**src/rtl/malformed_test_result_capture.sv**
```systemverilog
// malformed_test_result_capture
// Captures the malformed-constraints test IP's registered result into a
// show-ahead FIFO and hands it to the harness over a valid/ready port.
// A running XOR checksum and a saturating drop counter are kept so the
// result path has real register-to-register timing across the IP boundary.
//
// Optional build macro: CAPTURE_PARITY_EN
//   When defined, each entry carries an even-parity bit written alongside
//   the data, and the ports out_par_err / par_err_seen are added.
module malformed_test_result_capture #(
  parameter  int DATA_W = 8,
  parameter  int DEPTH  = 8,
  localparam int CNT_W  = $clog2(DEPTH) + 1
) (
  input  logic              clk,
  input  logic              rst_n,
  input  logic [DATA_W-1:0] in_data,
  input  logic              in_valid,
  input  logic              clr,
  output logic [DATA_W-1:0] out_data,
  output logic              out_valid,
  input  logic              out_ready,
  output logic [CNT_W-1:0]  level,
  output logic              full,
  output logic              overflow,
  output logic [7:0]        drop_cnt,
  output logic [DATA_W-1:0] checksum
`ifdef CAPTURE_PARITY_EN
  ,
  output logic              out_par_err,
  output logic              par_err_seen
`endif
);

  localparam int PTR_W = $clog2(DEPTH);

`ifdef CAPTURE_PARITY_EN
  localparam int ENTRY_W = DATA_W + 1;
`else
  localparam int ENTRY_W = DATA_W;
`endif

  // Storage array; contents are not reset, empty state is masked at the output.
  logic [ENTRY_W-1:0] mem_q [DEPTH];

  logic [PTR_W-1:0]  wr_ptr_q,   wr_ptr_d;
  logic [PTR_W-1:0]  rd_ptr_q,   rd_ptr_d;
  logic [CNT_W-1:0]  level_q,    level_d;
  logic              overflow_q, overflow_d;
  logic [7:0]        drop_cnt_q, drop_cnt_d;
  logic [DATA_W-1:0] checksum_q, checksum_d;

  logic               empty;
  logic               is_full;
  logic               rd;
  logic               wr;
  logic               drop;
  logic [ENTRY_W-1:0] wr_entry;
  logic [ENTRY_W-1:0] head_entry;

`ifdef CAPTURE_PARITY_EN
  logic par_err_seen_q, par_err_seen_d;
  logic head_par_err;
`endif

  // Full/empty come from the occupancy count so pointer equality is never ambiguous.
  assign empty   = (level_q == '0);
  assign is_full = (level_q == CNT_W'(DEPTH));

  // A full FIFO still accepts a word when the head is leaving in the same cycle.
  assign rd   = !empty & out_ready;
  assign wr   = in_valid & (!is_full | rd);
  assign drop = in_valid & is_full & !rd;

  assign head_entry = mem_q[rd_ptr_q];

`ifdef CAPTURE_PARITY_EN
  // Even parity: stored bit makes the total count of ones even.
  assign wr_entry     = {^in_data, in_data};
  assign head_par_err = !empty & ((^head_entry[DATA_W-1:0]) != head_entry[DATA_W]);
`else
  assign wr_entry = in_data;
`endif

  // Show-ahead read port: head word is presented combinationally, zero when empty.
  always_comb begin
    out_data = '0;
    if (!empty) begin
      out_data = head_entry[DATA_W-1:0];
    end
  end

  assign out_valid = !empty;
  assign level     = level_q;
  assign full      = is_full;
  assign overflow  = overflow_q;
  assign drop_cnt  = drop_cnt_q;
  assign checksum  = checksum_q;

`ifdef CAPTURE_PARITY_EN
  assign out_par_err  = head_par_err;
  assign par_err_seen = par_err_seen_q;
`endif

  // Next-state for pointers, occupancy, drop tracking and checksum; clr wins over everything.
  always_comb begin
    wr_ptr_d   = wr_ptr_q;
    rd_ptr_d   = rd_ptr_q;
    level_d    = level_q;
    overflow_d = overflow_q;
    drop_cnt_d = drop_cnt_q;
    checksum_d = checksum_q;
`ifdef CAPTURE_PARITY_EN
    par_err_seen_d = par_err_seen_q;
`endif
    if (clr) begin
      wr_ptr_d   = '0;
      rd_ptr_d   = '0;
      level_d    = '0;
      overflow_d = 1'b0;
      drop_cnt_d = '0;
      checksum_d = '0;
`ifdef CAPTURE_PARITY_EN
      par_err_seen_d = 1'b0;
`endif
    end else begin
      if (wr) begin
        // DEPTH is a power of two, so the pointer wraps by plain overflow.
        wr_ptr_d   = wr_ptr_q + PTR_W'(1);
        checksum_d = checksum_q ^ in_data;
      end
      if (rd) begin
        rd_ptr_d = rd_ptr_q + PTR_W'(1);
      end
      if (wr && !rd) begin
        level_d = level_q + CNT_W'(1);
      end else if (rd && !wr) begin
        level_d = level_q - CNT_W'(1);
      end
      if (drop) begin
        overflow_d = 1'b1;
        if (drop_cnt_q != 8'hFF) begin
          drop_cnt_d = drop_cnt_q + 8'd1;
        end
      end
`ifdef CAPTURE_PARITY_EN
      if (rd && head_par_err) begin
        par_err_seen_d = 1'b1;
      end
`endif
    end
  end

  // Control and status registers with asynchronous clear.
  always_ff @(posedge clk or negedge rst_n) begin
    if (!rst_n) begin
      wr_ptr_q   <= '0;
      rd_ptr_q   <= '0;
      level_q    <= '0;
      overflow_q <= 1'b0;
      drop_cnt_q <= '0;
      checksum_q <= '0;
`ifdef CAPTURE_PARITY_EN
      par_err_seen_q <= 1'b0;
`endif
    end else begin
      wr_ptr_q   <= wr_ptr_d;
      rd_ptr_q   <= rd_ptr_d;
      level_q    <= level_d;
      overflow_q <= overflow_d;
      drop_cnt_q <= drop_cnt_d;
      checksum_q <= checksum_d;
`ifdef CAPTURE_PARITY_EN
      par_err_seen_q <= par_err_seen_d;
`endif
    end
  end

  // Entry write; a clr in the same cycle suppresses the store.
  always_ff @(posedge clk) begin
    if (wr && !clr) begin
      mem_q[wr_ptr_q] <= wr_entry;
    end
  end

endmodule

```
**config.mk**
```make
export PLATFORM = asap7
export DESIGN_NAME = malformed_test_result_capture
export DESIGN_NICKNAME = d
export VERILOG_FILES = /design/src/rtl/malformed_test_result_capture.sv
export SDC_FILE = /design/constraint.sdc
export NUM_CORES = 1
export LEC_CHECK = 0
export BUFFER_PORTS_ARGS = -buffer_cell BUFx3_ASAP7_75t_R
export CAP_MARGIN = 20
export CORE_MARGIN = 1.2
export CORE_UTILIZATION = 54
export CORNER = BC
export DETAILED_ROUTE_END_ITERATION = 8
export GPL_TIMING_DRIVEN = 0
export HOLD_SLACK_MARGIN = 10.0
export PLACE_DENSITY = 0.79
export SKIP_LAST_GASP = 1
export SYNTH_ARGS = -nofsm -noshare
export SYNTH_HDL_FRONTEND = slang
export SYNTH_SLANG_ARGS = --single-unit
```
**constraint.sdc**
```tcl
# times in ps, capacitances in fF
create_clock -name clk -period 200 [get_ports clk]
set_clock_uncertainty 5 [all_clocks]
set_input_delay 40 -clock clk [delete_from_list [all_inputs] [get_ports clk]]
set_output_delay 40 -clock clk [all_outputs]
set_load 10 [all_outputs]
```
# ---- Word-level counts from Yosys, hierarchy flattened
# Memory sizes are Yosys's and may differ from the RTL's.
# Index checks and enable logic that the tools add are counted.
# Widths: inputs -> output; s select.
dict set report totals {
  register_bits 27
  ram_bits 64
  inputBits 13
  output_inout_bits 31
  mem_count 1
}
dict set report classes {
  add_sub_neg 5
  eq_ne 2
  mux 17
  n_bitwise 6
  reduce_logical 15
}
# name depth width read_ports rd_clocked_by_memory_dff write_ports line_no
set mem_list {}
lappend mem_list {mem_q 8 8 1 0 1 44} ;# logic [ENTRY_W-1:0] mem_q [DEPTH];
# op count
set op_table {}
lappend op_table {{$mux 8} 6}
lappend op_table {{$mux 3} 4}
lappend op_table {{$mux 4} 3}
lappend op_table {{$add 8x1->8 const B} 1}
lappend op_table {{$ne 8x8->1 const B} 1}
lappend op_table {{$reduce_bool 2->1} 4}
lappend op_table {{$xor 8x8->8} 1}
lappend op_table {{$add 3x1->3 const B} 2}
lappend op_table {{$logic_not 1->1} 5}
lappend op_table {{$add 4x1->4 const B} 1}
lappend op_table {{$and 1x1->1} 4}
lappend op_table {{$eq 4x4->1 const B} 1}
lappend op_table {{$logic_not 4->1} 1}
lappend op_table {{$mux 1} 4}
lappend op_table {{$sub 4x1->4 const B} 1}
lappend op_table {{$logic_and 1x1->1} 3}
lappend op_table {{$reduce_bool 3->1} 1}
lappend op_table {{$reduce_and 2->1} 1}
lappend op_table {{$or 1x1->1} 1}

# ---- Depth between registers and ports, before layout
# Gate-level depths: netlist of the first run.
dict set report depth {
  word_depth 10
  depth_mapped 9
  ltp_nobuf 5
}

# ---- Worst setup path before layout of the first run
# No wires, ideal clock.
dict set report synth_path {
  kind {reg2out}
  from {register level_q[2], in the netlist level[2]}
  to {output out_data[0]}
  t_arrival_ps 194.8
  required_time_ps 155.0
  path_slack_ps -39.8
  path_stages_with_launch 5
  n_path_buf 1
  cell_sequence {DFFASRHQNx1 > BUFx3 > AND4x1 > INVx1 > AND3x1}
}
dict set report synth_between {
  elab_chain_len 2
}
# item line_no
set synth_rtl {}
lappend synth_rtl {{from (decl)} 48} ;# logic [CNT_W-1:0] level_q, level_d;
lappend synth_rtl {{from (signal assigned)} 169} ;# level_q <= level_d;
lappend synth_rtl {{$logic_not 4->1} 67} ;# assign empty = (level_q == '0);
lappend synth_rtl {{$mux 8} 88} ;# if (!empty) begin
lappend synth_rtl {{to (decl)} 20} ;# output logic [DATA_W-1:0] out_data,
# No other way between the ends.

# ---- Worst setup path after layout of the first run
dict set report layout_path {
  from {register rd_ptr_q[0]}
  to {output out_data[2]}
}
dict set report layout_between {
  elab_chain_len 2
}
# item line_no
set layout_rtl {}
lappend layout_rtl {{from (decl)} 47} ;# logic [PTR_W-1:0] rd_ptr_q, rd_ptr_d;
lappend layout_rtl {{from (signal assigned)} 168} ;# rd_ptr_q <= rd_ptr_d;
lappend layout_rtl {{$mem_v2 8x8} -}
lappend layout_rtl {{$mux 8} 88}
# No other way between the ends.

==> results.sh, run 1 <==
export IMPL_drt_total_wl_mm=1.53
export IMPL_clock_path_buffers=2
export IMPL_nets=668
export IMPL_routabilityCongestion=0.598
export IMPL_worstPathArrival_ps=236
export IMPL_use_m3_pct=21.8
export IMPL_num_rows=41
export IMPL_cpMaxStageDelayCell="DFFASRHQNx1"
export IMPL_synth_avg_cell_area_sq_um=0.129
export IMPL_cpPeakStageDelay_ps=55
export IMPL_fin_area_sq_um=86.9
export IMPL_setup_viol_count_final=77
export IMPL_final_util_pct=70.2
export IMPL_synthFlopType="DFFHQNx1"
export IMPL_coreArea_sq_um=124
export IMPL_ys_seq_area_share_pct=42.4
export IMPL_syn_cell_area_sq_um=68.2
export IMPL_synth_cells=527
export IMPL_cts_root_buffer="BUFx4"
export IMPL_path_clk_slew_ps=20
export IMPL_violations="setup timing"
export IMPL_p_leak_uw=0.0593
export IMPL_cts_buffers=9
export IMPL_clk_latency_ps=49
export IMPL_synthArstFlopShare_pct=29.7
export IMPL_synth_seq_cells=91
export IMPL_antenna_diode_count=0
export IMPL_total_power_uw=2690
export IMPL_gr_usage_m2_pct=23.3
export IMPL_setup_ws_ps=-80.8
export IMPL_min_period_ps=281
export IMPL_fillers=609
export IMPL_period_share_pct=140
export IMPL_syn_to_final_growth_pct=27.4
export IMPL_min_path_type="in2reg"
export IMPL_drive_above_1_share_pct=39.1
export IMPL_cp_data_required_time_ps=155
export IMPL_end_kind="output port"
export IMPL_dieArea_sq_um=186
export IMPL_cap_viol_max_count=0
export IMPL_crit_fanout=5
export IMPL_initialDrtViolationCount=134
export IMPL_grt_util_all_layers_pct=10.3
export IMPL_grt_overflow=0
export IMPL_hold_viol=0
export IMPL_vias=5139
export IMPL_path_common_cell="BUFx6f"
export IMPL_grt_busiest_layer="M2"
export IMPL_postPlaceCellArea_sq_um=77.2
export IMPL_antenna_left=0
export IMPL_cts_sinks=91
export IMPL_die_w_microns=13.6
export IMPL_h_tree_depth=3
export IMPL_wl_per_cell_microns=2.06
export IMPL_ir_drop_mv=20.7
export IMPL_die_y_microns=13.6
export IMPL_clock_fmax_ghz=3.56
export IMPL_place_inst=670
export IMPL_status="finished, violations left"
export IMPL_start_kind="flop"
export IMPL_worstMarginPinSlew_ps=97.7
export IMPL_final_cells=742
export IMPL_crit_chain="BUFx6f > BUFx12f > NAND2x1 > OA211x2 > OR3x1 > AND3x4 > BUFx6f"
export IMPL_setup_tns_ps=-1333
export IMPL_slew_violations=0
export IMPL_place_hpwl_microns=996
export IMPL_rsz0062_at_grt="true"
export IMPL_drtPass1Iterations=4
export IMPL_critical_path_class="reg2out"
export IMPL_route_detailed_drc=0
export IMPL_start_util_pct=55.1
export IMPL_yosysUniqueCellTypes=33
export IMPL_grtUsagem4_pct=2.39
export IMPL_grt_pass1_wl_mm=2.38
export IMPL_viasPerCell=6.93
export IMPL_slew_headroom_pct=69.5
export IMPL_yosys_warnings=1
export IMPL_grt_max_degree=28
export IMPL_grt_pass1_vias=4789
export IMPL_power_density_mw_per_mm2=31000
export IMPL_port_buffers=35
export IMPL_io_pins=44
export IMPL_cts_tree="done"
[worst max-delay path: cells and delay by family (launching register included)]
| kind | cells | cell delay (ps) |
|---|---|---|
| buffers and inverters | 3 | 51 |
| flip-flops | 1 | 55 |
| AND/OR/NAND/NOR | 3 | 51 |
| AO/OA/AOI/OAI | 1 | 26 |
[flip-flops by register name (all words and copies together), names as in the netlist]
name      flops
checksum      8
rd_ptr_q      3
level         4
overflow      1
wr_ptr_q      3
drop_cnt      8
mem_q        64
[per-layer routing]
metal,routed length (microns),up-vias
M1,-,1972
M2,567,2815
M3,782,325
M4,142,27
M5,33,0
M6,0,0
M7,0,-
[synth_stat cells (2+ instances only)]
cell type	number	area (sq um)
AOI21x1	13	1.52
XNOR2x2	6	0.962
NOR3x1	2	0.321
BUFx2	25	1.82
OR3x1	22	1.92
OR2x2	5	0.437
OR5x1	2	0.233
DFFHQNx1	64	18.7
OR4x1	8	0.816
AO21x2	4	0.408
OA211x2	34	3.97
OA21x2	23	2.35
INVx1	65	2.84
DFFASRHQNx1	27	10.2
AO21x1	57	4.99
AND4x1	5	0.510
BUFx4f	2	0.233
AOI211x1	2	0.350
NAND3x1	2	0.321
AND5x2	2	0.583
NAND2x1	44	3.85
NOR2x1	58	5.07
BUFx3	6	0.525
BUFx6f	8	1.17
AND2x2	8	0.700
AND3x1	25	2.19
OAI21x1	2	0.233
[metrics by stage]
stage	worst slack, ps	hold WS (ps)
finish	-80.8	13.7
CTS	-79.7	12.8
global placement	-34.1	34.5
detailed placement	-33.9	35.3
floorplan	-7.50	18.1
global route	-87.3	11.6
[placed cells by master (no fill, tap or decap), types with 3 or more instances in the layout]
cell         count
AND2x2           7
AND3x1          16
AND3x2           4
AND3x4           5
AND4x1           4
AND5x2           3
AO21x1          57
AO21x2           4
AOI21x1         13
BUFx12f          7
BUFx2           19
BUFx3           54
BUFx4            9
BUFx4f           5
BUFx6f          49
DFFASRHQNx1     27
DFFHQNx1        64
INVx1           59
INVx3            6
NAND2x1         44
NAND3x2          3
NOR2x1          52
NOR2x2           6
OA211x2         34
OA21x2          23
OR2x2            5
OR3x1           22
OR4x1            8
TIEHIx1         27
XNOR2x2          6
[worst paths after layout]
path | start | slack [ps] | cells past startpoint | to
worst min register to register | overflow | 36 | 1 | overflow
min in group asynchronous | rst_n | 19 | 3 | rd_ptr_q[2]
worst min-delay path | in_data[3] | 14 | 2 | mem_q[1][3]
worst max-delay path | rd_ptr_q[0] | -81 | 7 | out_data[2]
worst max register to register | level[2] | -37 | 11 | level[0]
max in group asynchronous | rst_n | 146 | 3 | wr_ptr_q[2]
[logic make-up (layout without fill, tap and decap cells)]
family                 count (synthesis)  after routing  synth area share [%]
XOR/XNOR                               6              6                  1.41
AND/OR/NAND/NOR                      186            186                  25.7
flip-flops                            91             91                  42.4
other                                  1             27                0.0641
buffers and inverters                106            213                  9.66
AO/OA/AOI/OAI                        137            137                  20.9
[report_power, final]
part / internal (uW) / switching, uW / total, uW
clock network: 190 / 234 / 425
logic: 693 / 636 / 1330
registers: 826 / 112 / 938
[final cells by class]
cell class                      instances  area [sq um]  area share (%)
Buffer                                 38          4.74            5.45
Clock buffer                           13          1.52            1.74
Clock inverter                          3         0.233           0.268
Inverter                               65          3.02            3.47
Multi-Input combinational cell        329          34.2            39.3
Sequential cell                        91          28.9            33.2
Tap cell                               82          2.39            2.75
Tie cell                               27          1.18            1.36
Timing Repair Buffer                   94          10.7            12.4
[timing repair]
action / CTS / global route
pin swaps: 25 / 6
setup endpoints to repair: 92 / 93
hold buffers: 2 / 0
cloned: 8 / 0
gates resized for setup: 74 / 11
setup buffers: 45 / 7
endpoints found under the hold margin: 27 / 0
(Power assumes the default switching activity.)
==> run 2, diff against run 1 <==
Settings changed: CAP_MARGIN 20 to not set, CORE_ASPECT_RATIO set to 1.5.
==> results.sh, run 2 (synthesized netlist as in run 1, its figures left out) <==
export IMPL_status="finished, violations left"
export IMPL_violations="setup timing"
export IMPL_cts_tree="done"
export IMPL_grt_pass1_wl_mm=2.49
export IMPL_final_util_pct=74.3
export IMPL_nets=686
export IMPL_initialDrtViolationCount=106
export IMPL_clock_fmax_ghz=3.58
export IMPL_largest_reg_flops=64
export IMPL_io_pins=44
export IMPL_top_register="mem_q"
export IMPL_grt_overflow=0
export IMPL_coreArea_sq_um=123
export IMPL_route_detailed_drc=0
export IMPL_hold_viol=0
export IMPL_dieArea_sq_um=187
export IMPL_grt_pass1_vias=4973
export IMPL_cpPeakStageDelay_ps=51
export IMPL_cap_viol_max_count=0
export IMPL_power_density_mw_per_mm2=31500
export IMPL_routabilityCongestion=0.580
export IMPL_cts_root_buffer="BUFx4"
export IMPL_rsz0062_at_grt="true"
export IMPL_drive_above_1_share_pct=41.0
export IMPL_worstPathArrival_ps=235
export IMPL_drt_total_wl_mm=1.65
export IMPL_h_tree_depth=3
export IMPL_start_util_pct=55.4
export IMPL_p_leak_uw=0.0631
export IMPL_whs_ps=12.3
export IMPL_grt_max_degree=28
export IMPL_vias=5275
export IMPL_path_common_cell="BUFx6f"
export IMPL_worstMarginPinSlew_ps=90.8
export IMPL_min_path_type="in2reg"
export IMPL_cp_data_required_time_ps=155
export IMPL_port_buffers=35
export IMPL_setup_ws_ps=-79.7
export IMPL_final_cell_mix="DFFHQNx1, BUFx3, INVx1"
export IMPL_grt_util_all_layers_pct=10.4
export IMPL_ir_drop_mv=11.5
export IMPL_antenna_diode_count=0
export IMPL_crit_chain="BUFx6f > BUFx6f > NAND2x1 > OA211x2 > OR3x1 > AND3x4 > BUFx6f"
export IMPL_critical_path_class="reg2out"
export IMPL_antenna_left=0
export IMPL_cts_buffers=9
export IMPL_start_kind="flop"
export IMPL_period_share_pct=140
export IMPL_die_y_microns=16.2
export IMPL_cpMaxStageDelayCell="DFFASRHQNx1"
export IMPL_clock_path_buffers=2
export IMPL_slew_violations=0
export IMPL_place_hpwl_mm=1.05
export IMPL_layout_commonest_cell="DFFHQNx1"
export IMPL_slew_headroom_pct=71.6
export IMPL_path_clk_slew_ps=23
export IMPL_die_w_microns=11.6
export IMPL_min_period_ps=280
export IMPL_viasPerCell=6.78
export IMPL_crit_fanout=8
export IMPL_drtPass1Iterations=4
export IMPL_syn_to_final_growth_pct=34.1
export IMPL_num_rows=50
export IMPL_setup_viol_count_final=80
export IMPL_end_kind="output port"
export IMPL_clk_latency_ps=50
export IMPL_cts_sinks=91
export IMPL_wl_per_cell_microns=2.12
run 2: metal layers:
| layer | wire length [microns] | vias up | track usage (%) |
|---|---|---|---|
| M3 | 950 | 333 | 24.7 |
| M5 | 48 | 0 | 3.15 |
| M4 | 129 | 40 | 1.99 |
| M1 | - | 2008 | - |
| M7 | 0 | - | 0 |
| M2 | 522 | 2894 | 20.0 |
| M6 | 0 | 0 | 0 |
run 2: critical path: cells and delay by family (launching register included):
family	cells	cell delay [ps]
and+or+nand+nor	3	50
buffers and inverters	3	52
AOI/OAI and AO/OA	1	27
DFF	1	51
run 2: where the power goes:
group / switching, uW / internal [uW]
Sequential: 112 / 825
Clock: 280 / 263
Combinational: 656 / 749
run 2: path summary, 6_finish.rpt:
path	startpoint	slack (ps)	end	cells after the start
max	rd_ptr_q[0]	-80	out_data[2]	7
min	in_data[6]	12	mem_q[5][6]	2
max reg2reg	level[1]	-12	mem_q[0][5]	9
min reg2reg	overflow	36	overflow	1
max in group asynchronous	rst_n	151	rd_ptr_q[2]	3
min in group asynchronous	rst_n	16	checksum[2]	3
run 2: stage by stage:
stage | setup WS [ps] | TNS [ps] | instances | total power [uW] | cell area (sq um)
2_1_floorplan | -7.50 | -127 | 553 | 1870 | 71.7
3_3_place_gp | -31.9 | -898 | 688 | 2030 | 77.7
3_5_place_dp | -31.8 | -953 | 688 | 2040 | 77.7
4_1_cts | -75.9 | -985 | 754 | 2760 | 88.4
5_1_grt | -84.3 | -1632 | 778 | 2950 | 91.5
6_report | -79.7 | -1129 | 778 | 2890 | 91.5
run 2: repair_timing:
action | 4_1_cts | 5_1_grt
hold endpoints to repair | 30 | 4
gates cloned | 8 | 0
pin swaps | 10 | 14
hold buffers | 4 | 3
setup buffers | 39 | 25
resized for setup | 80 | 26
setup endpoints to repair | 93 | 99
run 2: layout make-up:
type / count / area, sq um
tie cells: 27 / 1.18
well taps: 100 / 2.92
fillers: 554 / 31.7
plain buffers: 39 / 5.04
inverters: 65 / 3.11
clock buffers: 11 / 1.79
flip-flops and latches: 91 / 28.9
clock inverters: 5 / 1.17
multi-input cells: 329 / 34.3
repair buffers: 111 / 13.1
==> run 3, diff against run 2 <==
Settings changed: SKIP_LAST_GASP 1 to not set.
==> results.sh, run 3 (synthesized netlist as in run 1, its figures left out) <==
export IMPL_grt_util_all_layers_pct=10.5
export IMPL_clock_fmax_ghz=3.59
export IMPL_cpMaxStageDelayCell="DFFASRHQNx1"
export IMPL_antenna_left=0
export IMPL_die_y_microns=16.2
export IMPL_crit_chain="BUFx6f > BUFx4f > OA211x2 > OR3x1 > AND3x4 > BUFx12f"
export IMPL_drtPass1Iterations=4
export IMPL_worstMarginPinSlew_ps=94.7
export IMPL_setup_ws_ps=-78.9
export IMPL_drive_above_1_share_pct=41.3
export IMPL_start_util_pct=55.4
export IMPL_p_int_uw=1870
export IMPL_regArea_sq_um=28.9
export IMPL_total_power_uw=2930
export IMPL_power_frac_clock_pct=18.6
export IMPL_r2r_cells=11
export IMPL_p_leak_uw=0.0648
export IMPL_violations="setup timing"
export IMPL_multi_input_comb_area_sq_um=34.4
export IMPL_port_buffers=35
export IMPL_min_period_ps=279
export IMPL_period_share_pct=139
export IMPL_initialDrtViolationCount=127
export IMPL_grt_max_degree=28
export IMPL_io_pins=44
export IMPL_final_util_pct=75.2
export IMPL_wl_per_cell_microns=2.18
export IMPL_coreArea_sq_um=123
export IMPL_setup_tns_ps=-1114
export IMPL_worstPathArrival_ps=234
export IMPL_fillers=541
export IMPL_hold_viol=0
export IMPL_setup_viol_count_final=74
export IMPL_clock_path_buffers=2
export IMPL_syn_to_final_growth_pct=35.7
export IMPL_hold_end="mem_q[5][6]"
export IMPL_end_kind="output port"
export IMPL_cp_data_required_time_ps=155
export IMPL_path_delay_family="buffers and inverters"
export IMPL_ff2ff_setup_slack_ps=-19
export IMPL_route_detailed_drc=0
export IMPL_cap_viol_max_count=0
export IMPL_min_path_type="in2reg"
export IMPL_grt_overflow=0
export IMPL_dieArea_sq_um=187
export IMPL_routabilityCongestion=0.580
export IMPL_ir_drop_mv=12.2
export IMPL_antenna_diode_count=0
export IMPL_status="finished, violations left"
export IMPL_drt_total_wl_mm=1.70
export IMPL_grt_pass1_vias=4972
export IMPL_cts_sinks=91
export IMPL_rsz0062_at_grt="true"
export IMPL_h_tree_depth=3
export IMPL_cts_tree="done"
export IMPL_place_hpwl_mm=1.05
export IMPL_cpPeakStageDelay_ps=52
export IMPL_r2r_start="level[2]"
export IMPL_nets=689
export IMPL_layout_commonest_cell="DFFHQNx1"
export IMPL_power_density_mw_per_mm2=31700
export IMPL_largest_reg_flops=64
export IMPL_viasPerCell=6.71
export IMPL_path_clk_slew_ps=23
export IMPL_num_rows=50
export IMPL_switching_share_pct=36.2
export IMPL_r2r_end="level[1]"
export IMPL_whs_path_depth=2
export IMPL_hp_start="in_data[6]"
export IMPL_cp_buffers_inverters=3
export IMPL_cts_root_buffer="BUFx4"
export IMPL_slew_headroom_pct=70.4
export IMPL_final_cell_mix="DFFHQNx1, INVx1, BUFx3"
export IMPL_cts_buffers=9
export IMPL_start_kind="flop"
export IMPL_critical_path_class="reg2out"
export IMPL_pwr_share_comb_pct=49.5
export IMPL_slew_violations=0
export IMPL_vias=5242
export IMPL_top_register="mem_q"
export IMPL_die_w_microns=11.6
export IMPL_clk_latency_ps=50
export IMPL_netSwitchingPower_uw=1060
export IMPL_crit_fanout=10
export IMPL_grt_pass1_wl_mm=2.51
export IMPL_pwr_share_seq_pct=31.9
==> run 3: power by group through the flow <==
stage	combinational [uW]	sequential [uW]	clock (uW)
final	1450	936	544
after detailed placement	1080	961	0
after CTS	1310	935	540
after global placement	1070	958	0
after floorplan	920	951	0
after global routing	1490	944	562
==> run 3: worst max path at each step <==
stage / startpoint / end / slack [ps] / cells past startpoint
floorplan: level[3] / mem_q[0][6] / -8 / 7
detailed placement: rd_ptr_q[1] / out_data[2] / -32 / 6
finish: rd_ptr_q[0] / out_data[2] / -79 / 6
global route: rd_ptr_q[0] / out_data[0] / -84 / 7
CTS: rd_ptr_q[0] / out_data[0] / -76 / 7
global placement: rd_ptr_q[1] / out_data[2] / -32 / 6
==> run 3: routing by layer <==
| layer | wire [microns] | up-vias | GRT usage (%) |
|---|---|---|---|
| M7 | 0 | - | 0 |
| M1 | - | 2014 | - |
| M3 | 991 | 286 | 25.0 |
| M2 | 545 | 2909 | 20.2 |
| M5 | 42 | 0 | 3.04 |
| M6 | 0 | 0 | 0 |
| M4 | 125 | 33 | 1.97 |
==> run 3: timing repair <==
item	in CTS	in global routing
resized for setup	86	32
setup endpoints to repair	93	100
cloned	8	0
hold buffers	4	3
setup buffers	39	28
pin swaps	10	15
hold endpoints to repair	30	4
==> run 3: per-stage QoR <==
step	cell area (sq um)	setup WS, ps	hold WS (ps)	instances
after CTS	88.7	-75.9	10.7	754
final	92.6	-78.9	11.7	781
after detailed placement	77.7	-31.8	35.5	688
after global routing	92.6	-83.8	10.7	781
after global placement	77.7	-31.9	34.6	688
after floorplan	71.7	-7.50	18.1	553
==> run 3: layout make-up <==
cell class / count / area share, %
clock inverter: 5 / 1.26
tap: 100 / 3.15
tie: 27 / 1.27
sequential: 91 / 31.2
timing repair buffer: 113 / 14.8
buffer: 40 / 5.86
multi-input combinational: 329 / 37.1
clock buffer: 11 / 1.94
inverter: 65 / 3.38
==> run 3: worst reg2reg max path, delay by kind of cell (launching register included) <==
| family | cells | stage delay (ps) |
|---|---|---|
| buffers and inverters | 6 | 79 |
| AOI/OAI and AO/OA | 5 | 75 |
| DFF | 1 | 49 |
